This run uses the IHP SG13G2 PDK with a modified .lib file. The gates' delay, capacitance and power values were changed, so the results differ from those of the original IHP SG13G2. The other PDK files (.lef, .gds, wire RC) are unchanged.

[src/rtl/timer_pkg.sv]
// ---------------------------------------------------------------------------
// timer_pkg
//   Shared definitions for bcd_countdown_timer and its display sub-module:
//     - timer_state_t : controller states (IDLE, RUN, PAUSE, ALARM)
//     - SEG_MAP       : 7-segment patterns {dp,g,f,e,d,c,b,a} for 0..9,
//                       active-high, dp always 0
//     - bcd_clamp()   : forces a nibble above 9 down to 9
// ---------------------------------------------------------------------------
package timer_pkg;

    typedef enum logic [1:0] {
        ST_IDLE  = 2'd0,
        ST_RUN   = 2'd1,
        ST_PAUSE = 2'd2,
        ST_ALARM = 2'd3
    } timer_state_t;

    localparam logic [7:0] SEG_MAP [10] = '{
        8'b00111111,  // 0
        8'b00000110,  // 1
        8'b01011011,  // 2
        8'b01001111,  // 3
        8'b01100110,  // 4
        8'b01101101,  // 5
        8'b01111101,  // 6
        8'b00000111,  // 7
        8'b01111111,  // 8
        8'b01101111   // 9
    };

    function automatic logic [3:0] bcd_clamp(input logic [3:0] nibble);
        return (nibble > 4'd9) ? 4'd9 : nibble;
    endfunction

endpackage

[src/rtl/bcd_scan_mux.sv]
// ---------------------------------------------------------------------------
// bcd_scan_mux
//   Multiplexed 7-segment scan driver. Every SCAN_DIV clocks the selected
//   digit advances one position toward the MSB, wrapping to digit 0. The
//   segment pattern is decoded from the currently selected digit, so seg and
//   com always change on the same clock edge.
//
//   Parameters: DIGITS (1..8), SCAN_DIV (>=2) clocks per digit slot.
//   Ports:
//     clk    in   clock, posedge
//     rst    in   asynchronous active-low reset (selects digit 0)
//     value  in   4*DIGITS BCD digits, digit 0 in [3:0]
//     seg    out  {dp,g..a}, active-high, dp = 0
//     com    out  one-hot digit select, active-high
// ---------------------------------------------------------------------------
module bcd_scan_mux
    import timer_pkg::*;
#(
    parameter int DIGITS   = 4,
    parameter int SCAN_DIV = 65536
) (
    input  logic                  clk,
    input  logic                  rst,
    input  logic [4*DIGITS-1:0]   value,
    output logic [7:0]            seg,
    output logic [DIGITS-1:0]     com
);

    localparam int SCAN_W = $clog2(SCAN_DIV);
    localparam int IDX_W  = (DIGITS > 1) ? $clog2(DIGITS) : 1;

    localparam logic [SCAN_W-1:0] SCAN_MAX = SCAN_W'(SCAN_DIV - 1);
    localparam logic [IDX_W-1:0]  IDX_MAX  = IDX_W'(DIGITS - 1);

    logic [SCAN_W-1:0] r_scan;
    logic [IDX_W-1:0]  r_idx;
    logic [3:0]        w_digit;

    // NOTE: sequential state uses non-blocking assignments only, so every
    // register samples the pre-edge values of its neighbours.
    always_ff @(posedge clk or negedge rst) begin
        if (!rst) begin
            r_scan <= '0;
            r_idx  <= '0;
        end else if (r_scan == SCAN_MAX) begin
            r_scan <= '0;
            r_idx  <= (r_idx == IDX_MAX) ? '0 : r_idx + 1'b1;
        end else begin
            r_scan <= r_scan + 1'b1;
        end
    end

    // NOTE: combinational outputs get a default before any conditional
    // assignment so no path leaves them unassigned (no latch).
    always_comb begin
        w_digit = 4'd0;
        for (int i = 0; i < DIGITS; i++) begin
            if (r_idx == IDX_W'(i)) begin
                w_digit = value[4*i +: 4];
            end
        end
    end

    // The digit is always valid BCD; the clamp only keeps the table index
    // inside its ten entries.
    assign seg = SEG_MAP[bcd_clamp(w_digit)];
    assign com = DIGITS'(1) << r_idx;

endmodule

[src/rtl/bcd_countdown_timer.sv]
// ---------------------------------------------------------------------------
// bcd_countdown_timer
//   Multi-digit BCD countdown timer with loadable preset, start/pause
//   control, multiplexed 7-segment display and end-of-count alarm tone.
//   All timing is derived from clk through clock-enable counters.
//
//   Build option: define TIMER_ALARM_EN to build the ALARM state and the
//   tone generator. Without it, reaching 0 returns straight to IDLE with a
//   one-cycle done pulse and spk is tied low.
//
//   Parameters: DIGITS (1..8), TICK_DIV, SCAN_DIV, TONE_DIV (>=2 each),
//               ALARM_TICKS (>=1).
//   Ports:
//     clk       in   clock, posedge
//     rst       in   asynchronous active-low reset
//     load      in   pulse: value <= clamped load_val, state -> IDLE/RUN
//     load_val  in   preset, 4*DIGITS BCD, digit 0 in [3:0]
//     start     in   pulse: start / resume / alarm acknowledge
//     pause     in   pulse: freeze the count while running
//     seg       out  segment pattern {dp,g..a}, active-high
//     com       out  one-hot digit select, active-high
//     spk       out  alarm square wave
//     running   out  high in RUN
//     done      out  high in ALARM (one-cycle pulse without the alarm)
//     value     out  current count, BCD
// ---------------------------------------------------------------------------
module bcd_countdown_timer
    import timer_pkg::*;
#(
    parameter int DIGITS      = 4,
    parameter int TICK_DIV    = 25000000,
    parameter int SCAN_DIV    = 65536,
    parameter int TONE_DIV    = 15625,
    parameter int ALARM_TICKS = 5
) (
    input  logic                  clk,
    input  logic                  rst,
    input  logic                  load,
    input  logic [4*DIGITS-1:0]   load_val,
    input  logic                  start,
    input  logic                  pause,
    output logic [7:0]            seg,
    output logic [DIGITS-1:0]     com,
    output logic                  spk,
    output logic                  running,
    output logic                  done,
    output logic [4*DIGITS-1:0]   value
);

    if (DIGITS < 1 || DIGITS > 8 || TICK_DIV < 2 || SCAN_DIV < 2 ||
        TONE_DIV < 2 || ALARM_TICKS < 1) begin : g_bad_cfg
        $error("bcd_countdown_timer: parameter out of range");
    end

    localparam int PRESC_W = $clog2(TICK_DIV);
    localparam logic [PRESC_W-1:0]  PRESC_MAX = PRESC_W'(TICK_DIV - 1);
    localparam logic [4*DIGITS-1:0] ALL_NINES = {DIGITS{4'd9}};

`ifdef TIMER_ALARM_EN
    localparam timer_state_t ST_AT_ZERO = ST_ALARM;
    localparam int ALARM_W = $clog2(ALARM_TICKS + 1);
    localparam int TONE_W  = $clog2(TONE_DIV);
    localparam logic [ALARM_W-1:0] ALARM_LAST = ALARM_W'(ALARM_TICKS - 1);
    localparam logic [TONE_W-1:0]  TONE_MAX   = TONE_W'(TONE_DIV - 1);

    logic [ALARM_W-1:0] r_alarm_cnt;
    logic [TONE_W-1:0]  r_tone_cnt;
    logic               r_spk;
    logic               w_alarm_last;
    logic               w_tone_tick;
`else
    localparam timer_state_t ST_AT_ZERO = ST_IDLE;

    logic               r_done_pulse;
`endif

    timer_state_t         r_state;
    timer_state_t         w_next_state;
    logic [4*DIGITS-1:0]  r_value;
    logic [PRESC_W-1:0]   r_presc;
    logic [PRESC_W-1:0]   w_presc_inc;
    logic [4*DIGITS-1:0]  w_load_clamped;
    logic [4*DIGITS-1:0]  w_val_dec;
    logic                 w_val_zero;
    logic                 w_dec_zero;
    logic                 w_tick;
    logic                 w_pause_take;
    logic                 w_run_dec;

    // -----------------------------------------------------------------------
    // Datapath helpers
    // -----------------------------------------------------------------------
    always_comb begin
        w_load_clamped = '0;
        for (int i = 0; i < DIGITS; i++) begin
            w_load_clamped[4*i +: 4] = bcd_clamp(load_val[4*i +: 4]);
        end
    end

    // Ripple-borrow BCD decrement: zeros become 9 until the first non-zero
    // digit absorbs the borrow.
    always_comb begin : p_bcd_dec
        logic w_borrow;
        w_borrow  = 1'b1;
        w_val_dec = r_value;
        for (int i = 0; i < DIGITS; i++) begin
            if (w_borrow) begin
                if (r_value[4*i +: 4] == 4'd0) begin
                    w_val_dec[4*i +: 4] = 4'd9;
                end else begin
                    w_val_dec[4*i +: 4] = r_value[4*i +: 4] - 4'd1;
                    w_borrow            = 1'b0;
                end
            end
        end
    end

    assign w_val_zero  = (r_value == '0);
    assign w_dec_zero  = (w_val_dec == '0);
    assign w_presc_inc = (r_presc == PRESC_MAX) ? '0 : r_presc + 1'b1;
    assign w_tick      = (r_presc == PRESC_MAX) &&
                         ((r_state == ST_RUN) || (r_state == ST_ALARM));

    // A pause accepted on a tick cycle wins over the decrement; the frozen
    // prescaler then fires the tick on the first cycle after resume.
    assign w_pause_take = (r_state == ST_RUN) && pause && !start && !load;
    assign w_run_dec    = (r_state == ST_RUN) && w_tick && !w_pause_take && !load;

    // -----------------------------------------------------------------------
    // FSM: state register
    // -----------------------------------------------------------------------
    always_ff @(posedge clk or negedge rst) begin
        if (!rst) begin
            r_state <= ST_IDLE;
        end else begin
            r_state <= w_next_state;
        end
    end

    // -----------------------------------------------------------------------
    // FSM: next-state logic
    // -----------------------------------------------------------------------
    always_comb begin
        w_next_state = r_state;
        if (load) begin
            w_next_state = start ? ST_RUN : ST_IDLE;
        end else begin
            case (r_state)
                ST_IDLE: begin
                    if (start && !w_val_zero) begin
                        w_next_state = ST_RUN;
                    end
                end
                ST_RUN: begin
                    if (w_pause_take) begin
                        w_next_state = ST_PAUSE;
                    end else if (w_run_dec && w_dec_zero) begin
                        w_next_state = ST_AT_ZERO;
                    end
                end
                ST_PAUSE: begin
                    if (start) begin
                        w_next_state = ST_RUN;
                    end
                end
                ST_ALARM: begin
`ifdef TIMER_ALARM_EN
                    if (start || (w_tick && w_alarm_last)) begin
                        w_next_state = ST_IDLE;
                    end
`else
                    w_next_state = ST_IDLE;
`endif
                end
                default: w_next_state = ST_IDLE;
            endcase
        end
    end

    // -----------------------------------------------------------------------
    // FSM: outputs
    // -----------------------------------------------------------------------
    always_comb begin
        running = (r_state == ST_RUN);
`ifdef TIMER_ALARM_EN
        done    = (r_state == ST_ALARM);
`else
        done    = r_done_pulse;
`endif
    end

    // -----------------------------------------------------------------------
    // Count value and tick prescaler
    // -----------------------------------------------------------------------
    always_ff @(posedge clk or negedge rst) begin
        if (!rst) begin
            r_value <= ALL_NINES;
            r_presc <= '0;
        end else begin
            if (load) begin
                r_value <= w_load_clamped;
            end else if (w_run_dec) begin
                r_value <= w_val_dec;
            end

            // Cleared while idle so a start from IDLE always gives a full
            // TICK_DIV interval; held while paused.
            if (load) begin
                r_presc <= '0;
            end else begin
                case (r_state)
                    ST_RUN:   if (!w_pause_take) r_presc <= w_presc_inc;
                    ST_PAUSE: r_presc <= r_presc;
                    ST_ALARM: r_presc <= start ? '0 : w_presc_inc;
                    default:  r_presc <= '0;
                endcase
            end
        end
    end

`ifdef TIMER_ALARM_EN
    // -----------------------------------------------------------------------
    // Alarm duration and tone generator
    // -----------------------------------------------------------------------
    assign w_alarm_last = (r_alarm_cnt == ALARM_LAST);
    assign w_tone_tick  = (r_tone_cnt == TONE_MAX);

    always_ff @(posedge clk or negedge rst) begin
        if (!rst) begin
            r_alarm_cnt <= '0;
            r_tone_cnt  <= '0;
            r_spk       <= 1'b0;
        end else begin
            // Zero outside ALARM, so counting restarts on every entry.
            if (r_state != ST_ALARM) begin
                r_alarm_cnt <= '0;
            end else if (w_tick) begin
                r_alarm_cnt <= r_alarm_cnt + 1'b1;
            end

            // The tone divider free-runs; only the speaker is gated.
            r_tone_cnt <= w_tone_tick ? '0 : r_tone_cnt + 1'b1;

            if (w_next_state != ST_ALARM) begin
                r_spk <= 1'b0;
            end else if (w_tone_tick) begin
                r_spk <= ~r_spk;
            end
        end
    end

    assign spk = r_spk;
`else
    always_ff @(posedge clk or negedge rst) begin
        if (!rst) begin
            r_done_pulse <= 1'b0;
        end else begin
            r_done_pulse <= w_run_dec && w_dec_zero;
        end
    end

    assign spk = 1'b0;
`endif

    assign value = r_value;

    // -----------------------------------------------------------------------
    // Display scan
    // -----------------------------------------------------------------------
    bcd_scan_mux #(
        .DIGITS   (DIGITS),
        .SCAN_DIV (SCAN_DIV)
    ) u_scan (
        .clk   (clk),
        .rst   (rst),
        .value (r_value),
        .seg   (seg),
        .com   (com)
    );

endmodule
[config.mk]
export PLATFORM = ihp-sg13g2
export DESIGN_NAME = bcd_countdown_timer
export DESIGN_NICKNAME = d
export VERILOG_FILES = /design/src/rtl/timer_pkg.sv /design/src/rtl/bcd_scan_mux.sv /design/src/rtl/bcd_countdown_timer.sv
export SDC_FILE = /design/constraint.sdc
export NUM_CORES = 1
export LEC_CHECK = 0
export ABC_AREA = 1
export BUFFER_PORTS_ARGS = -buffer_cell sg13g2_buf_2
export CAP_MARGIN = 40
export CORE_UTILIZATION = 30
export CTS_BUF_LIST = sg13g2_buf_4 sg13g2_buf_8 sg13g2_buf_16
export DETAILED_ROUTE_END_ITERATION = 8
export LIB_FILES = /design/modified/sg13g2_stdcell_typ_1p20V_25C.lib
export PLACE_DENSITY = 0.51
export SYNTH_ARGS = -nofsm -noshare
export SYNTH_HDL_FRONTEND = slang
export SYNTH_SLANG_ARGS = --single-unit
export TNS_END_PERCENT = 10
[constraint.sdc]
create_clock -name clk -period 2.9 [get_ports clk]
set_clock_uncertainty 0.1 [all_clocks]
set_input_delay 0.435 -clock clk [delete_from_list [all_inputs] [get_ports clk]]
set_output_delay 0.435 -clock clk [all_outputs]
set_load 0.01 [all_outputs]
[ihp-sg13g2_excerpts/config.mk]
# From ihp-sg13g2/config.mk (excerpt)
# A value set with ?= is a default, which the design's own settings replace.
export DONT_USE_CELLS += \
sg13g2_lgcp_1 \
sg13g2_sighold \
sg13g2_slgcp_1 \
sg13g2_dfrbp_2
export IO_PLACER_V ?= Metal2
export IO_PLACER_H ?= Metal3
export MIN_ROUTING_LAYER    ?= Metal2
export MAX_ROUTING_LAYER    ?= Metal5
[ihp-sg13g2_excerpts/tech.lef]
# From ihp-sg13g2/lef/sg13g2_tech.lef (excerpt)
LAYER Metal2
  TYPE ROUTING ;
  DIRECTION VERTICAL ;
  PITCH 0.48 ;
  WIDTH 0.20 ;
END Metal2
LAYER Metal3
  TYPE ROUTING ;
  DIRECTION HORIZONTAL ;
  PITCH 0.42 ;
  WIDTH 0.20 ;
END Metal3
LAYER Metal4
  TYPE ROUTING ;
  DIRECTION VERTICAL ;
  PITCH 0.48 ;
  WIDTH 0.20 ;
END Metal4
LAYER Metal5
  TYPE ROUTING ;
  DIRECTION HORIZONTAL ;
  PITCH 0.42 ;
  WIDTH 0.20 ;
END Metal5
# From ihp-sg13g2/lef/sg13g2_stdcell.lef (excerpt)
SITE CoreSite
  CLASS CORE ;
  SIZE 0.48 BY 3.78 ;
END CoreSite
[ihp-sg13g2_excerpts/setRC.tcl]
# From ihp-sg13g2/setRC.tcl (excerpt)
# kohm/um and pF/um, for estimates until the routed wires are extracted.
set_layer_rc -layer Metal2 -resistance 2.53519E-03 -capacitance 1.69121E-04
set_layer_rc -layer Metal3 -resistance 1.54329E-03 -capacitance 1.82832E-04
set_layer_rc -layer Metal4 -resistance 6.31424E-04 -capacitance 1.66454E-04
set_layer_rc -layer Metal5 -resistance 6.84051E-04 -capacitance 8.57431E-05
set_wire_rc -signal -resistance 2.07259E-03 -capacitance 1.73072E-04
set_wire_rc -clock -resistance 2.48603E-03 -capacitance 1.44812E-04
[ihp-sg13g2_excerpts/modified/cells.lib]
/* Modified .lib (not the original IHP SG13G2 values) */
/* Excerpt of the modified library that the flow read. Cells: for some kinds of gate, the type with
   the most instances after synthesis of run 1. Some cells of the worst setup path after synthesis
   of run 1 are included. Some of that path's arcs have their delay table, with only the index
   points near the path's slews and loads. The other tables are samples, cut to their first index
   points. Everything else is left out. */
/* /design/modified/sg13g2_stdcell_typ_1p20V_25C.lib (modified) */
library (sg13g2_stdcell_typ_1p20V_25C) {
  delay_model : table_lookup;
  capacitive_load_unit (1,pf);
  leakage_power_unit : "1pW";
  time_unit : "1ns";
  voltage_unit : "1V";
  nom_voltage : 1.2;
  power_lut_template (POWER_7x7ds1) {
    variable_1 : input_transition_time;
    variable_2 : total_output_net_capacitance;
  }
  lu_table_template (TIMING_DELAY_7x7ds1) {
    variable_1 : input_net_transition;
    variable_2 : total_output_net_capacitance;
  }
  power_lut_template (passive_POWER_7x1ds1) {
    variable_1 : input_transition_time;
  }
  cell (sg13g2_a21oi_1) {
    area : 9.072;
    cell_leakage_power : 113.332;
    pin (Y) {
      direction : "output";
      function : "!((A1*A2)+B1)";
      max_capacitance : 0.3;
      timing () {
        related_pin : "A1";
        timing_sense : negative_unate;
        timing_type : combinational;
        cell_rise (TIMING_DELAY_7x7ds1) {
          index_1 ("0.0186, 0.0966, 0.174");
          index_2 ("0.001, 0.0234");
          values ( \
            "0.0337753, 0.128666", \
            "0.0523064, 0.152037", \
            "0.0624504, 0.171685" \
          );
        }
      }
    }
    pin (A1) {
      direction : "input";
      capacitance : 0.00343587;
    }
    pin (A2) {
      direction : "input";
      capacitance : 0.00347642;
    }
    pin (B1) {
      direction : "input";
      capacitance : 0.00328125;
    }
  }
  cell (sg13g2_and2_1) {
    area : 9.072;
    cell_leakage_power : 173.389;
    pin (X) {
      direction : "output";
      function : "(A*B)";
      max_capacitance : 0.3;
      timing () {
        related_pin : "A";
        timing_sense : positive_unate;
        timing_type : combinational;
        cell_rise (TIMING_DELAY_7x7ds1) {
          index_1 ("0.0186, 0.0966, 0.174");
          index_2 ("0.001, 0.0234, 0.039");
          values ( \
            "0.0643086, 0.13103, 0.173421", \
            "0.0955326, 0.163198, 0.205516", \
            "0.116023, 0.184489, 0.227027" \
          );
        }
      }
    }
    pin (A) {
      direction : "input";
      capacitance : 0.00249171;
    }
    pin (B) {
      direction : "input";
      capacitance : 0.0024854;
    }
  }
  cell (sg13g2_buf_1) {
    area : 7.2576;
    cell_leakage_power : 90.4599;
    pin (X) {
      direction : "output";
      function : "A";
      max_capacitance : 0.3;
    }
    pin (A) {
      direction : "input";
      capacitance : 0.00210495;
    }
  }
  cell (sg13g2_buf_8) {
    area : 23.5872;
    pin (X) {
      direction : "output";
      function : "A";
      max_capacitance : 2.4;
      timing () {
        related_pin : "A";
        timing_sense : positive_unate;
        timing_type : combinational;
        cell_rise (TIMING_DELAY_7x7ds1) {
          index_1 ("0.0186, 0.0966");
          index_2 ("0.001, 0.1872");
          values ( \
            "0.0402267, 0.0926719", \
            "0.0674485, 0.12074" \
          );
        }
      }
    }
    pin (A) {
      direction : "input";
      capacitance : 0.00796618;
    }
  }
  cell (sg13g2_dfrbpq_1) {
    area : 48.9888;
    cell_leakage_power : 525.831;
    pin (Q) {
      direction : "output";
      function : "IQ";
      max_capacitance : 0.3;
      timing () {
        related_pin : "CLK";
        timing_sense : non_unate;
        timing_type : rising_edge;
        cell_rise (TIMING_DELAY_7x7ds1) {
          index_1 ("0.0186, 0.0966, 0.174");
          index_2 ("0.001, 0.0234, 0.039");
          values ( \
            "0.103166, 0.146227, 0.174816", \
            "0.127963, 0.171403, 0.200068", \
            "0.144904, 0.188265, 0.216923" \
          );
        }
      }
    }
    pin (CLK) {
      direction : "input";
      capacitance : 0.00304665;
      internal_power () {
        rise_power (passive_POWER_7x1ds1) {
          index_1 ("0.0186, 0.0966");
          values ( \
            "0.0145818, 0.0140719" \
          );
        }
      }
    }
    pin (D) {
      direction : "input";
      capacitance : 0.00156158;
    }
    pin (RESET_B) {
      direction : "input";
      capacitance : 0.00559533;
    }
    ff (IQ,IQN) {
      clear : "RESET_B'";
      clocked_on : "CLK";
      next_state : "D";
    }
  }
  cell (sg13g2_inv_1) {
    area : 5.4432;
    cell_leakage_power : 76.8639;
    pin (Y) {
      direction : "output";
      function : "!(A)";
      max_capacitance : 0.3;
      timing () {
        related_pin : "A";
        timing_sense : negative_unate;
        timing_type : combinational;
        cell_rise (TIMING_DELAY_7x7ds1) {
          index_1 ("0.0186, 0.0966");
          index_2 ("0.001, 0.0234");
          values ( \
            "0.0141896, 0.0585789", \
            "0.027485, 0.0878915" \
          );
        }
      }
      internal_power () {
        related_pin : "A";
        rise_power (POWER_7x7ds1) {
          index_1 ("0.0186, 0.0966, 0.174");
          index_2 ("0.001, 0.0234, 0.039");
          values ( \
            "0.00180686, 0.00232351, 0.00231641", \
            "0.00180632, 0.00203591, 0.00212714", \
            "0.00202467, 0.00196963, 0.00202474" \
          );
        }
      }
    }
    pin (A) {
      direction : "input";
      capacitance : 0.0028101;
    }
  }
  cell (sg13g2_nand2_1) {
    area : 7.2576;
    cell_leakage_power : 75.5584;
    pin (Y) {
      direction : "output";
      function : "!(A*B)";
      max_capacitance : 0.3;
      timing () {
        related_pin : "A";
        timing_sense : negative_unate;
        timing_type : combinational;
        cell_rise (TIMING_DELAY_7x7ds1) {
          index_1 ("0.0186, 0.0966");
          index_2 ("0.001, 0.0234");
          values ( \
            "0.0152211, 0.0581964", \
            "0.0292828, 0.0867737" \
          );
        }
      }
    }
    pin (A) {
      direction : "input";
      capacitance : 0.00242418;
    }
    pin (B) {
      direction : "input";
      capacitance : 0.00250162;
    }
  }
  cell (sg13g2_nand3_1) {
    area : 9.072;
    pin (Y) {
      direction : "output";
      function : "!(A*B*C)";
      max_capacitance : 0.3;
      timing () {
        related_pin : "A";
        timing_sense : negative_unate;
        timing_type : combinational;
        cell_fall (TIMING_DELAY_7x7ds1) {
          index_1 ("0.0186, 0.0966");
          index_2 ("0.001, 0.0234, 0.039");
          values ( \
            "0.0294328, 0.120763, 0.183115", \
            "0.0465118, 0.145444, 0.208152" \
          );
        }
      }
      timing () {
        related_pin : "B";
        timing_sense : negative_unate;
        timing_type : combinational;
        cell_fall (TIMING_DELAY_7x7ds1) {
          index_1 ("0.0186, 0.0966");
          index_2 ("0.001, 0.0234, 0.039");
          values ( \
            "0.0357209, 0.126391, 0.188701", \
            "0.0531316, 0.149454, 0.212078" \
          );
        }
      }
    }
    pin (A) {
      direction : "input";
      capacitance : 0.00241901;
    }
    pin (B) {
      direction : "input";
      capacitance : 0.00252797;
    }
    pin (C) {
      direction : "input";
      capacitance : 0.0025025;
    }
  }
  cell (sg13g2_nor2_1) {
    area : 7.2576;
    cell_leakage_power : 56.388;
    pin (Y) {
      direction : "output";
      function : "!(A+B)";
      max_capacitance : 0.3;
      internal_power () {
        related_pin : "B";
        rise_power (POWER_7x7ds1) {
          index_1 ("0.0186, 0.0966, 0.174");
          index_2 ("0.001, 0.0234, 0.039");
          values ( \
            "0.00165321, 0.00196243, 0.00196429", \
            "0.00159147, 0.00177497, 0.00180125", \
            "0.00170552, 0.0017586, 0.00177269" \
          );
        }
      }
    }
    pin (A) {
      direction : "input";
      capacitance : 0.00340556;
    }
    pin (B) {
      direction : "input";
      capacitance : 0.00326935;
    }
  }
  cell (sg13g2_nor2_2) {
    area : 10.8864;
    pin (Y) {
      direction : "output";
      function : "!(A+B)";
      max_capacitance : 0.3;
      timing () {
        related_pin : "B";
        timing_sense : negative_unate;
        timing_type : combinational;
        cell_rise (TIMING_DELAY_7x7ds1) {
          index_1 ("0.0186, 0.0966");
          index_2 ("0.001, 0.0234, 0.039");
          values ( \
            "0.0164623, 0.0526381, 0.0768367", \
            "0.02734, 0.0706183, 0.0953603" \
          );
        }
      }
    }
    pin (A) {
      direction : "input";
      capacitance : 0.00649972;
    }
    pin (B) {
      direction : "input";
      capacitance : 0.00627684;
    }
  }
  cell (sg13g2_o21ai_1) {
    area : 9.072;
    cell_leakage_power : 97.5128;
    pin (Y) {
      direction : "output";
      function : "!((A1+A2)*B1)";
      max_capacitance : 0.3;
      timing () {
        related_pin : "A1";
        timing_sense : negative_unate;
        timing_type : combinational;
        cell_rise (TIMING_DELAY_7x7ds1) {
          index_1 ("0.0186, 0.0966, 0.174");
          index_2 ("0.001, 0.0234");
          values ( \
            "0.0474575, 0.158775", \
            "0.0676973, 0.181783", \
            "0.0808576, 0.201473" \
          );
        }
      }
    }
    pin (A1) {
      direction : "input";
      capacitance : 0.00394471;
    }
    pin (A2) {
      direction : "input";
      capacitance : 0.0039085;
    }
    pin (B1) {
      direction : "input";
      capacitance : 0.00375527;
    }
  }
  cell (sg13g2_tielo) {
    area : 7.2576;
    cell_leakage_power : 49.1708;
    pin (L_LO) {
      direction : "output";
      function : "0";
    }
  }
  cell (sg13g2_xnor2_1) {
    area : 14.5152;
    cell_leakage_power : 179.186;
    pin (Y) {
      direction : "output";
      function : "!(A^B)";
      max_capacitance : 0.3;
      timing () {
        related_pin : "A";
        timing_sense : non_unate;
        timing_type : combinational;
        cell_rise (TIMING_DELAY_7x7ds1) {
          index_1 ("0.0186, 0.0966, 0.174");
          index_2 ("0.001, 0.0234, 0.039");
          values ( \
            "0.0342695, 0.117441, 0.174099", \
            "0.0516208, 0.137707, 0.194594", \
            "0.0623997, 0.155211, 0.212589" \
          );
        }
      }
    }
    pin (A) {
      direction : "input";
      capacitance : 0.0053407;
    }
    pin (B) {
      direction : "input";
      capacitance : 0.00483389;
    }
  }
}
Results with the modified .lib:
Use of the excerpt's cells after synthesis of run 1
{"cell": "nor2_1", "n": 87, "area_um2": 631.4}
{"cell": "dfrbpq_1", "n": 62, "area_um2": 3037.3}
{"cell": "inv_1", "n": 55, "area_um2": 299.4}
{"cell": "nand2_1", "n": 41, "area_um2": 297.6}
{"cell": "a21oi_1", "n": 18, "area_um2": 163.3}
{"cell": "nand3_1", "n": 18, "area_um2": 163.3}
{"cell": "xnor2_1", "n": 10, "area_um2": 145.2}
{"cell": "o21ai_1", "n": 8, "area_um2": 72.6}
{"cell": "buf_1", "n": 8, "area_um2": 58.1}
{"cell": "and2_1", "n": 4, "area_um2": 36.3}
{"cell": "nor2_2", "n": 2, "area_um2": 21.8}
{"cell": "buf_8", "n": 1, "area_um2": 23.6}
{"cell": "tielo", "n": 1, "area_um2": 7.3}
{"cell": "types not in the excerpt (13)", "n": 118, "area_um2": 1247.7}
{"cell": "total", "n": 433, "area_um2": 6204.7}

Cell delays on the worst setup path before layout of run 1
Ideal clock, no wire load.
{"block": "synth_launch", "path_type": "input port to flip-flop", "input_arrival_ns": 0.4350}
{"cell": "buf_8", "pins": "A -> X", "edge_in_out": "rise -> rise", "in_slew_ns": 0.0000, "fanout": 5, "output_load_pF": 0.0151, "cell_delay_ns": 0.0377, "t_out_ns": 0.4727}
{"cell": "nor2_1", "pins": "A -> Y", "edge_in_out": "rise -> fall", "in_slew_ns": 0.0146, "fanout": 2, "output_load_pF": 0.0060, "cell_delay_ns": 0.0185, "t_out_ns": 0.4912}
{"cell": "nand2_1", "pins": "A -> Y", "edge_in_out": "fall -> rise", "in_slew_ns": 0.0150, "fanout": 2, "output_load_pF": 0.0094, "cell_delay_ns": 0.0304, "t_out_ns": 0.5216}
{"cell": "nor2b_2", "pins": "A -> Y", "edge_in_out": "rise -> fall", "in_slew_ns": 0.0320, "fanout": 2, "output_load_pF": 0.0095, "cell_delay_ns": 0.0184, "t_out_ns": 0.5400}
{"cell": "nor2_2", "pins": "B -> Y", "edge_in_out": "fall -> rise", "in_slew_ns": 0.0175, "fanout": 6, "output_load_pF": 0.0165, "cell_delay_ns": 0.0412, "t_out_ns": 0.5813}
{"cell": "nand3_1", "pins": "B -> Y", "edge_in_out": "rise -> fall", "in_slew_ns": 0.0450, "fanout": 4, "output_load_pF": 0.0152, "cell_delay_ns": 0.1002, "t_out_ns": 0.6815}
{"cell": "nor3_2", "pins": "C -> Y", "edge_in_out": "fall -> rise", "in_slew_ns": 0.0990, "fanout": 3, "output_load_pF": 0.0092, "cell_delay_ns": 0.0574, "t_out_ns": 0.7389}
{"cell": "nand3_1", "pins": "A -> Y", "edge_in_out": "rise -> fall", "in_slew_ns": 0.0554, "fanout": 4, "output_load_pF": 0.0152, "cell_delay_ns": 0.0976, "t_out_ns": 0.8365}
{"cell": "nor3_2", "pins": "C -> Y", "edge_in_out": "fall -> rise", "in_slew_ns": 0.1000, "fanout": 4, "output_load_pF": 0.0116, "cell_delay_ns": 0.0635, "t_out_ns": 0.9000}
{"cell": "nand3_1", "pins": "A -> Y", "edge_in_out": "rise -> fall", "in_slew_ns": 0.0629, "fanout": 3, "output_load_pF": 0.0091, "cell_delay_ns": 0.0738, "t_out_ns": 0.9737}
{"cell": "nor2_1", "pins": "B -> Y", "edge_in_out": "fall -> rise", "in_slew_ns": 0.0695, "fanout": 2, "output_load_pF": 0.0067, "cell_delay_ns": 0.0457, "t_out_ns": 1.0195}
{"cell": "nor2_1", "pins": "B -> Y", "edge_in_out": "rise -> fall", "in_slew_ns": 0.0434, "fanout": 1, "output_load_pF": 0.0032, "cell_delay_ns": 0.0182, "t_out_ns": 1.0377}
{"cell": "nor3_1", "pins": "C -> Y", "edge_in_out": "fall -> rise", "in_slew_ns": 0.0124, "fanout": 1, "output_load_pF": 0.0016, "cell_delay_ns": 0.0307, "t_out_ns": 1.0684}
{"block": "synth_path_end", "arrival_ns": 1.0684, "required_time_ns": 2.7208, "slack_ns": 1.6524}

Results with the modified .lib:
==> metrics.md, run 1 <==
| Metric | Value |
|---|---|
| CP startpoint kind | flip-flop |
| Final wirelength | roughly 12 mm |
| Share of layout cells above drive strength 1 | 16.86% |
| Clock network fraction of design power | 34.6% |
| Antenna violation net count after detailed routing | 0 |
| Setup_tns | 0 ps |
| IO Port Bufs | 49 |
| Ant. Diodes | 0 |
| Worst slack at placement | around 1500 ps |
| Post-Syn Instances | 433 |
| Syn. warnings | 1 |
| Mapped cell area | between 6000 and 7000 um2 |
| Final setup fails | 0 |
| Die Wd | ~180 um |
| Metal2 wire length | between 5 and 6 mm |
| Count of different cell masters after synthesis | 26 |
| Flops & latches, synth | 62 |
| Core footprint | around 20000 um2 |
| Min Clock Period, post-route | roughly 1500 ps |
| H-tree levels | 4 |
| Overflow after GRT | 0 |
| Final hold vios | 0 |
| TritonCTS clock tree | done |
| Die ar. | about 32000 um2 |
| Clock latency on the worst-skew pair | 190 ps |
| Fin crit share | between 50% and 60% |
| Metal4 wire length | around 100 um |
| Area post-placement | around 6700 um2 |
| Slew headroom | between 90 and 100% |
| Most frequent cells in the layout | nor2_1 (87), dfrbpq_1 (62), inv_1 (55) |
| DRC viols | 0 |
| Commonest non-fill, non-tap cell in the layout | nor2_1 |
| Pint | 2.323 mW |
| MaxCap Viol Count | 0 |
| Hold_buf cts | 0 |
| First-pass GRT wire length | around 19 mm |
| RSZ-0062 raised after global routing | no |
| CP required | about 2400 ps |
| Hold Path Stages | 1 |
| CP peak stage delay | 140 ps |
| Starting Density | just over 30% |
| Critical path cell sequence | inv_1 > nor2_1 > a22oi_1 > and2_1 > a21oi_1 > nor2b_1 > inv_1 > nand2_1 > o21ai_1 > nand2b_1 > buf_2 |
| Clock Tree Buf Depth | 2 |
| Post_cts resized | 0 |
| Leak Pwr | 703.7 nW |
| Overall Global Routing Usage | 5.197% |
| Status | finished with violations |
| Worst Path Max Fanout | 6 |
| Vias in the first global route | between 3000 and 4000 |
| Routed vias/inst | between 5 and 6 |
| CTS buffer count | 17 |
| DR pass1 iterations | 4 |
| Worst-margin pin slew | approximately 180 ps |
| Max VDD drop | 3537 uV |
| Root Driver | buf_8 |
| Worst-path clk slew | roughly 20 ps |
| Sequential power share | ~57% |
| Die Y | between 150 and 200 um |
| Failing checks | max-fanout violations |
| Drt first-iter violations | 87 |
| Initial antenna violation count | 0 |
| Worst Path Arrival | between 900 and 1000 ps |
| Power Density | between 300 and 400 nW/um2 |
| Syn avg cell area | roughly 14 um2 |
| DR WL Metal3 | roughly 6 mm |
| Crit-path most repeated cell | inv_1 |
| Ys flop type | dfrbpq_1 |
| Max-fanout violation count | 1 |
| Design area | ~7500 um2 |
| Number of top-level pins | 52 |
| Wire per inst | approximately 24 um |
| Max-slew violations | 0 |
| Worst setup path class | reg -> out |
| FF-to-FF path depth | 12 |
| Rows | 37 |
| Logic pwr share | 8.0% |
| CP max-delay cell | dfrbpq_1 |
| NetSw | between 0.4 and 0.5 mW |
| Area delta synth->final | 20.50% |
| Worst Setup End Kind | output pin |
| DP HPWL | 9.438 mm |
| Num Clock Sinks | a little over 60 |
| Post-synthesis sequential area ratio | between 40 and 50% |
| Vias | about 3000 |
| Min-delay worst type | reg -> reg |
| Final Net Count | about 530 |
| Tap Cells | 0 |
| Final Worst Setup Slack | 1393 ps |
| Largest net degree at the start of global routing | 17 |
| GPL Wtd Cong | between 0.4 and 0.5 |
| Peak Freq | roughly 0.66 GHz |
| Switching share of power | between 15 and 20% |
| PnR Total Power | 2.812 mW |
| Post-CTS Setup Bufs | 0 |
## power groups by stage
stage	clock (mW)	combinational, mW	sequential, mW
CTS	0.991	0.226	1.62
finish	0.973	0.225	1.61
detailed placement	0	0.225	1.62
global placement	0	0.225	1.62
floorplan	0	0.136	1.62
global route	1.03	0.252	1.62
## worst max-delay path: cells and delay by family, from the launching register on
family                 cells  cell delay, ps
buffers and inverters      3             130
DFF                        1             140
AOI/OAI and AO/OA          3             180
and+or+nand+nor            5             340
## layout make-up
type,count,area [um2]
clock buffers,19,778.4
inverters,56,310.3
multi-input cells,305,2769
flip-flops and latches,62,3037
repair buffers,66,567.9
tie cells,2,14.52
fillers,1311,12600
## cell usage after synthesis, types with 7 or more instances
cell type / n / area, um2
a21oi_1: 18 / 163.3
a22oi_1: 15 / 162.7
buf_1: 8 / 58.06
dfrbpq_1: 62 / 3037
inv_1: 55 / 299.4
nand2_1: 41 / 297.6
nand2_2: 7 / 76.20
nand2b_1: 7 / 63.50
nand3_1: 18 / 163.3
nor2_1: 87 / 631.4
nor2b_1: 20 / 181.4
nor3_1: 37 / 335.7
o21ai_1: 8 / 72.58
xnor2_1: 10 / 145.2
xor2_1: 10 / 145.2
## per-stage QoR
step / instances / util [%] / hold slack (ps)
3_3_place_gp: 491 / 33.37 / 67.73
4_1_cts: 510 / 37.25 / 75.50
6_report: 510 / 37.25 / 73.30
3_5_place_dp: 491 / 33.37 / 70.84
5_1_grt: 510 / 37.25 / 81.13
2_1_floorplan: 434 / - / 61.54
## kinds of logic after synthesis
group	count (synthesis)	share of synthesized area, %
flip-flops	62	48.95
AO/OA/AOI/OAI	44	7.126
AND/OR/NAND/NOR	241	32.81
other	1	0.1170
XOR/XNOR	20	4.679
buffers and inverters	65	6.316
## state kept, by name (all words and copies together) (netlist names)
signal,count
value,16
r_state,2
done,1
r_presc,25
u_scan.r_scan,16
u_scan.r_idx,2
## layer usage
| metal | global-route usage [%] | vias up | share of wire (%) |
|---|---|---|---|
| Metal1 | - | 1606 | - |
| Metal4 | 0.04221 | 4 | 0.86 |
| Metal3 | 9.435 | 34 | 50 |
| Metal2 | 11.47 | 1366 | 49 |
| Metal5 | 0 | - | 0.11 |
## worst paths after layout
| check | slack [ps] | start | endpoint |
|---|---|---|---|
| max | 1390 | u_scan.r_idx[1] | seg[5] |
| min | 70 | u_scan.r_scan[9] | u_scan.r_scan[9] |
| max reg2reg | 1700 | r_presc[0] | value[5] |
| min reg2reg | 70 | u_scan.r_scan[9] | u_scan.r_scan[9] |
| max in group asynchronous | 1800 | rst | r_presc[18] |
| min in group asynchronous | 310 | rst | r_presc[7] |
Note: power is estimated with default switching activity, not from simulation.
==> run 2: changes to the inputs <==
- ABC_AREA: 1 -> 0
- clock period: 2.9 -> 1.4 ns (I/O delays scaled with it)
Results with the modified .lib:
==> metrics.md, run 2 <==
| Metric | Value |
|---|---|
| Largest net degree at the start of global routing | 17 (unchanged) |
| Most numerous cell in the Yosys netlist | dfrbpq_1 |
| Min-delay worst type | in -> reg |
| DR pass1 iterations | 4 (unchanged) |
| PnR Total Power | 5.583 mW (+99%) |
| Top-area cell type share of the netlist area | 48.30% (-0.65 points) |
| Setup_tns | 0 ps (unchanged) |
| Failing checks | max-fanout violations |
| Min Clock Period, post-route | between 1000 and 1500 ps |
| IO Port Bufs | 49 (unchanged) |
| Worst-margin pin slew | 209.7 ps (+33.04 ps) |
| Routed vias/inst | 6.182 (+4.7%) |
| Post-CTS Setup Bufs | 0 (unchanged) |
| CTS buffer count | 17 (unchanged) |
| Final Net Count | 478 (-10%) |
| MaxCap Viol Count | 0 (unchanged) |
| Logic pwr share | 5.3% (-2.7 points) |
| Max VDD drop | 26430 uV (+650%) |
| Sequential power share | 58.6% (+1.2 points) |
| Ys flop type | dfrbpq_1 |
| DRC viols | 0 (unchanged) |
| Drt first-iter violations | 95 (+9.2%) |
| Vias | 2825 (-6.1%) |
| Rows | 37 (unchanged) |
| GRT Metal2 Usage | 12.47% (+1.0 points) |
| Clock latency on the worst-skew pair | 190 ps (about the same) |
| Power Density | 736.3 nW/um2 (+96%) |
| Max-slew violations | 0 (unchanged) |
| Initial antenna violation count | 0 (unchanged) |
| First-pass GRT wire length | 18.81 mm (-1.3%) |
| Clock Tree Buf Depth | 2 (unchanged) |
| Overflow after GRT | 0 (unchanged) |
| GR Util Metal3 | 8.621% (-0.81 points) |
| Post-Syn Instances | 376 (-13%) |
| Largest registers | r_presc x25, u_scan.r_scan x16, value x16 |
| Mapped cell area | 6289 um2 (+1.3%) |
| Final setup fails | 0 (unchanged) |
| NetSw | 0.8818 mW (+81%) |
| Num Clock Sinks | 62 (unchanged) |
| Clock network fraction of design power | 36.1% (+1.5 points) |
| Max-fanout violation count | 1 (unchanged) |
| Leak Pwr | 714.5 nW (+1.5%) |
| Switching share of power | 15.80% (-1.6 points) |
| CP required | 1410 ps (-960 ps) |
| Starting Density | 31.12% (+0.21 points) |
| Post_cts resized | 0 (unchanged) |
| Wire per inst | 26.77 um (+13%) |
| Hold_ws | 11.71 ps (-61.59 ps) |
| Gr busiest metal | Metal2 |
| RSZ-0062 raised after global routing | no |
| GPL Wtd Cong | 0.4441 (-4.2%) |
| Pint | 4.700 mW (+100%) |
| Core footprint | 20210 um2 (+0.67%) |
| Peak Freq | 0.7885 GHz |
| CP startpoint | r_presc[11] |
| Ant. Diodes | 0 (unchanged) |
| Max reg flops | 25 (unchanged) |
| DP HPWL | 9.403 mm (-0.37%) |
| TritonCTS clock tree | done |
| Largest area contributor in the netlist | dfrbpq_1 |
| Root Driver | buf_8 |
| Top cells by area, synth | dfrbpq_1 (48%), xnor2_1 (5.8%), xor2_1 (5.3%) |
| Die Y | 179.8 um (+0.54%) |
| CP startpoint kind | flip-flop |
| Fin crit share | about nine tenths |
| Area delta synth->final | 20.57% (about the same) |
| R2R Path Start | r_presc[11] |
| Vias in the first global route | 3000 (-2.5%) |
| Syn. warnings | 1 (unchanged) |
| Number of top-level pins | 52 (unchanged) |
| Share of layout cells above drive strength 1 | 15.75% (-1.1 points) |
| Post-synthesis sequential area ratio | 48.30% (-0.65 points) |
| Final hold vios | 0 (unchanged) |
| Worst setup path class | reg -> reg |
| Count of different cell masters after synthesis | 32 (+23%) |
| Commonest non-fill, non-tap cell in the layout | dfrbpq_1 |
| H-tree levels | 4 (unchanged) |
| Syn avg cell area | 16.73 um2 (+17%) |
| Die Wd | 179.8 um (+0.54%) |
| Worst-path clk slew | 20 ps (about the same) |
| Most frequent cells in the layout | dfrbpq_1 (62), buf_2 (50), nor2_1 (43) |
| Hold_buf cts | 0 (unchanged) |
| Fillers | 1260 (-3.9%) |
| Flops & latches, synth | 62 (unchanged) |
| Hold wc startpoint | start |
| Final wirelength | 12.23 mm (+1.7%) |
| Die ar. | 32320 um2 (+1.1%) |
| Worst Path Arrival | 1280 ps (+310 ps) |
| Antenna violation net count after detailed routing | 0 (unchanged) |
| Synth cell count leaders | dfrbpq_1 (62), nor2_1 (43), nand3_1 (28) |
| Worst Setup End Kind | flip-flop |
| Tap Cells | 0 (unchanged) |
| GR Util Metal4 | 0% (-0.042 points) |
| Overall Global Routing Usage | 5.180% (-0.017 points) |
| Most flop-heavy register | r_presc |
| Status | finished with violations |
| Worst Path Max Fanout | 8 (+2) |
| Slew headroom | 91.64% (-1.3 points) |
==> run 2: changes by cell type in the layout (fill, tap and decap cells not counted), sizes merged, moves of 11 or more <==
cell and change:
a22oi -11, inv -34, nand2 -22, nand4 +14
nor2 -46, nor2b -13, nor3 -33, xnor2 +15
xor2 +13
==> run 2: critical path: stages (launching register included) <==
cell	delay, ps
dfrbpq_1	160
and4_1	230
nand4_1	150
or3_1	250
a22oi_1	130
buf_1	130
nor2_1	30
==> run 2: layout make-up <==
class	count	area [um2]	share of cell area (%)
tie cells	2	14.52	0.1914
inverters	22	119.8	1.579
flip-flops and latches	62	3037	40.06
clock buffers	19	778.4	10.27
repair buffers	76	642.3	8.471
multi-input cells	276	2990	39.44
==> run 2: layer usage <==
metal,wire length (um),part of all wire [%],vias to the layer above
Metal5,0,0,-
Metal4,78,0.64,0
Metal3,5764,47,16
Metal2,6389,52,1307
Metal1,-,-,1502
==> run 2: kinds of logic (layout without fill, tap and decap cells) <==
group | after synthesis | after routing | synth area share (%)
AND/OR/NAND/NOR | 175 | 175 | 25.65
flip-flops | 62 | 62 | 48.30
XOR/XNOR | 48 | 48 | 11.08
AO/OA/AOI/OAI | 43 | 43 | 6.662
buffers and inverters | 37 | 117 | 4.039
multiplexers | 10 | 10 | 4.155
other | 1 | 2 | 0.1154
==> run 2: path summary, 6_finish.rpt <==
kind | end | slack (ps) | depth (start not counted)
max | r_presc[19] | 130 | 6
max in group asynchronous | u_scan.r_scan[2] | 730 | 3
min reg2reg | u_scan.r_scan[15] | 70 | 1
min in group asynchronous | r_presc[6] | 80 | 1
max reg2reg | r_presc[19] | 130 | 6
min | r_state[1] | 10 | 2
==> run 2: power groups by stage <==
stage | Combinational [mW] | Sequential (mW) | Clock [mW]
4_1_cts | 0.303 | 3.27 | 2.05
5_1_grt | 0.332 | 3.28 | 2.13
3_3_place_gp | 0.299 | 3.29 | 0
6_report | 0.298 | 3.27 | 2.01
2_1_floorplan | 0.167 | 3.27 | 0
3_5_place_dp | 0.302 | 3.29 | 0
==> run 2: stage by stage <==
step / cell area (um2) / instances / utilization (%) / setup slack, ps
global placement: 6804 / 438 / 33.67 / 205.1
floorplan: 6296 / 377 / - / 323.8
CTS: 7582 / 457 / 37.52 / 143.1
global route: 7582 / 457 / 37.52 / 44.10
finish: 7582 / 457 / 37.52 / 131.8
detailed placement: 6804 / 438 / 33.67 / 148.9
==> run 3: changes to the inputs <==
- RECOVER_POWER: not set -> 100
- SKIP_CTS_REPAIR_TIMING: not set -> 1
Results with the modified .lib:
==> metrics.md, run 3 (synthesis results as in run 2) <==
| Metric | Value |
|---|---|
| Area post-placement | 6804 um2 (unchanged) |
| Multi-input gate area | 2968 um2 (-0.73%) |
| WP buf/inv | 1 (unchanged) |
| CTS buffer count | 17 (unchanged) |
| Worst Setup End Kind | flip-flop |
| Num Clock Sinks | 62 (unchanged) |
| Final Net Count | 478 (unchanged) |
| Starting Density | 31.12% (unchanged) |
| Max-slew violations | 0 (unchanged) |
| Fin crit share | 91.75% (+1.2 points) |
| Final setup fails | 0 (unchanged) |
| Area delta synth->final | 19.33% |
| Largest net degree at the start of global routing | 17 (unchanged) |
| IO Port Bufs | 49 (unchanged) |
| DP Cell Count | 438 (unchanged) |
| Max reg flops | 25 (unchanged) |
| Number of top-level pins | 52 (unchanged) |
| Setup_tns | 0 ps (unchanged) |
| Min Clock Period, post-route | 1285 ps (+16.34 ps) |
| RSZ-0062 raised after global routing | no |
| Die Wd | 179.8 um (unchanged) |
| Ant. Diodes | 0 (unchanged) |
| MaxCap Viol Count | 0 (unchanged) |
| Overall Global Routing Usage | 5.180% (unchanged) |
| Share of layout cells above drive strength 1 | 8.534% (-7.2 points) |
| Max VDD drop | 19550 uV (-26%) |
| Vias in the first global route | 3000 (unchanged) |
| Max-fanout violation count | 1 (unchanged) |
| CP startpoint kind | flip-flop |
| Peak Freq | 0.7785 GHz (-1.3%) |
| CP peak stage delay | 230 ps (-20 ps) |
| Overflow after GRT | 0 (unchanged) |
| Flip-flop and latch area | 3037 um2 (unchanged) |
| Clock latency on the worst-skew pair | 190 ps (about the same) |
| Hold_ws | 12.00 ps (+0.2840 ps) |
| Metal4 wire length | 128 um (+64%) |
| Fillers | 1276 (+1.3%) |
| Final cell count without fillers | 457 (unchanged) |
| Initial antenna violation count | 0 (unchanged) |
| Worst-margin pin slew | 202.8 ps (-6.907 ps) |
| Root Driver | buf_8 |
| Vias | 2832 (+0.25%) |
| Critical path cell sequence | and4_1 > nand4_1 > nor4_2 > buf_1 > nand3_1 > a221oi_1 > nor2_1 |
| Worst Path Arrival | 1300 ps (+20 ps) |
| Most frequent cells in the layout | dfrbpq_1 (62), buf_1 (57), nor2_1 (43) |
| DP HPWL | 9.403 mm (unchanged) |
| Tap Cells | 0 (unchanged) |
| Die ar. | 32320 um2 (unchanged) |
| DR pass1 iterations | 4 (unchanged) |
| GPL Wtd Cong | 0.4441 (unchanged) |
| Leak Pwr | 715.2 nW (about the same) |
| Clock Tree Buf Depth | 2 (unchanged) |
| First-pass GRT wire length | 18.81 mm (unchanged) |
| Metal2 wire length | 6.321 mm (-1.1%) |
| Drt first-iter violations | 100 (+5.3%) |
| Antenna violation net count after detailed routing | 0 (unchanged) |
| CP max-delay cell | and4_1 |
| Slew headroom | 91.91% (+0.28 points) |
| Status | finished with violations |
| Worst setup path class | reg -> reg |
| Power Density | 742.1 nW/um2 (+0.80%) |
| Largest registers | r_presc x25, u_scan.r_scan x16, value x16 |
| Most flop-heavy register | r_presc |
| Design area | 7504 um2 (-1.0%) |
| Core footprint | 20210 um2 (unchanged) |
| Routed vias/inst | 6.197 (+0.25%) |
| Min-delay worst type | in -> reg |
| Final wirelength | 12.19 mm (-0.34%) |
| Worst slack at placement | 148.9 ps (unchanged) |
| CP required | 1420 ps (about the same) |
| Crit-path leading delay family | simple AND/OR/NAND/NOR gates |
| DRC viols | 0 (unchanged) |
| Wire per inst | 26.68 um (-0.34%) |
| DR WL Metal3 | 5.741 mm (-0.40%) |
| Die Y | 179.8 um (unchanged) |
| Final Worst Setup Slack | 115.5 ps (-16.34 ps) |
| TritonCTS clock tree | done |
| Rows | 37 (unchanged) |
| Worst Path Max Fanout | 8 (unchanged) |
| H-tree levels | 4 (unchanged) |
| Final hold vios | 0 (unchanged) |
| Failing checks | max-fanout violations |
| Worst-path clk slew | 20 ps (about the same) |
| Commonest non-fill, non-tap cell in the layout | dfrbpq_1 |
-- run 3: area by class of cell --
| cell class | count | share of cell area, % |
|---|---|---|
| repair buffers | 76 | 7.809 |
| flip-flops and latches | 62 | 40.47 |
| inverters | 22 | 1.596 |
| tie cells | 2 | 0.1934 |
| clock buffers | 19 | 10.37 |
| multi-input cells | 276 | 39.56 |
-- run 3: routing by layer --
metal / vias to the layer above / GRT usage [%] / share of wire [%]
Metal1: 1503 / - / -
Metal2: 1298 / 12.47 / 52
Metal3: 31 / 8.621 / 47
Metal4: 0 / 0 / 1.0
Metal5: - / 0 / 0
-- run 3: path summary, 6_finish.rpt --
check	startpoint	to	slack, ps	cells past startpoint
setup reg to reg	r_presc[11]	value[10]	120	7
max in group asynchronous	rst	u_scan.r_scan[2]	670	3
hold / removal	start	r_state[1]	10	2
min in group asynchronous	rst	r_presc[6]	140	1
hold reg to reg	u_scan.r_scan[15]	u_scan.r_scan[15]	70	1
setup / recovery	r_presc[11]	value[10]	120	7
-- run 3: worst register-to-register path, delay by kind of cell, from the launching register on --
kind	cells	stage delay (ps)
flip-flops	1	160
buffers and inverters	1	150
AO/OA/AOI/OAI	1	120
AND/OR/NAND/NOR	5	680
-- run 3: power breakdown --
part	internal [mW]	total (mW)	switching (mW)
Combinational	0.104	0.287	0.183
Clock	1.36	2.01	0.652
Sequential	3.23	3.27	0.0433
-- run 3: metrics by stage --
step	util, %	power [mW]
6_report	37.14	5.569
5_1_grt	37.14	5.729
4_1_cts	37.52	5.629
3_5_place_dp	33.67	3.591
3_3_place_gp	33.67	3.588
2_1_floorplan	-	3.442
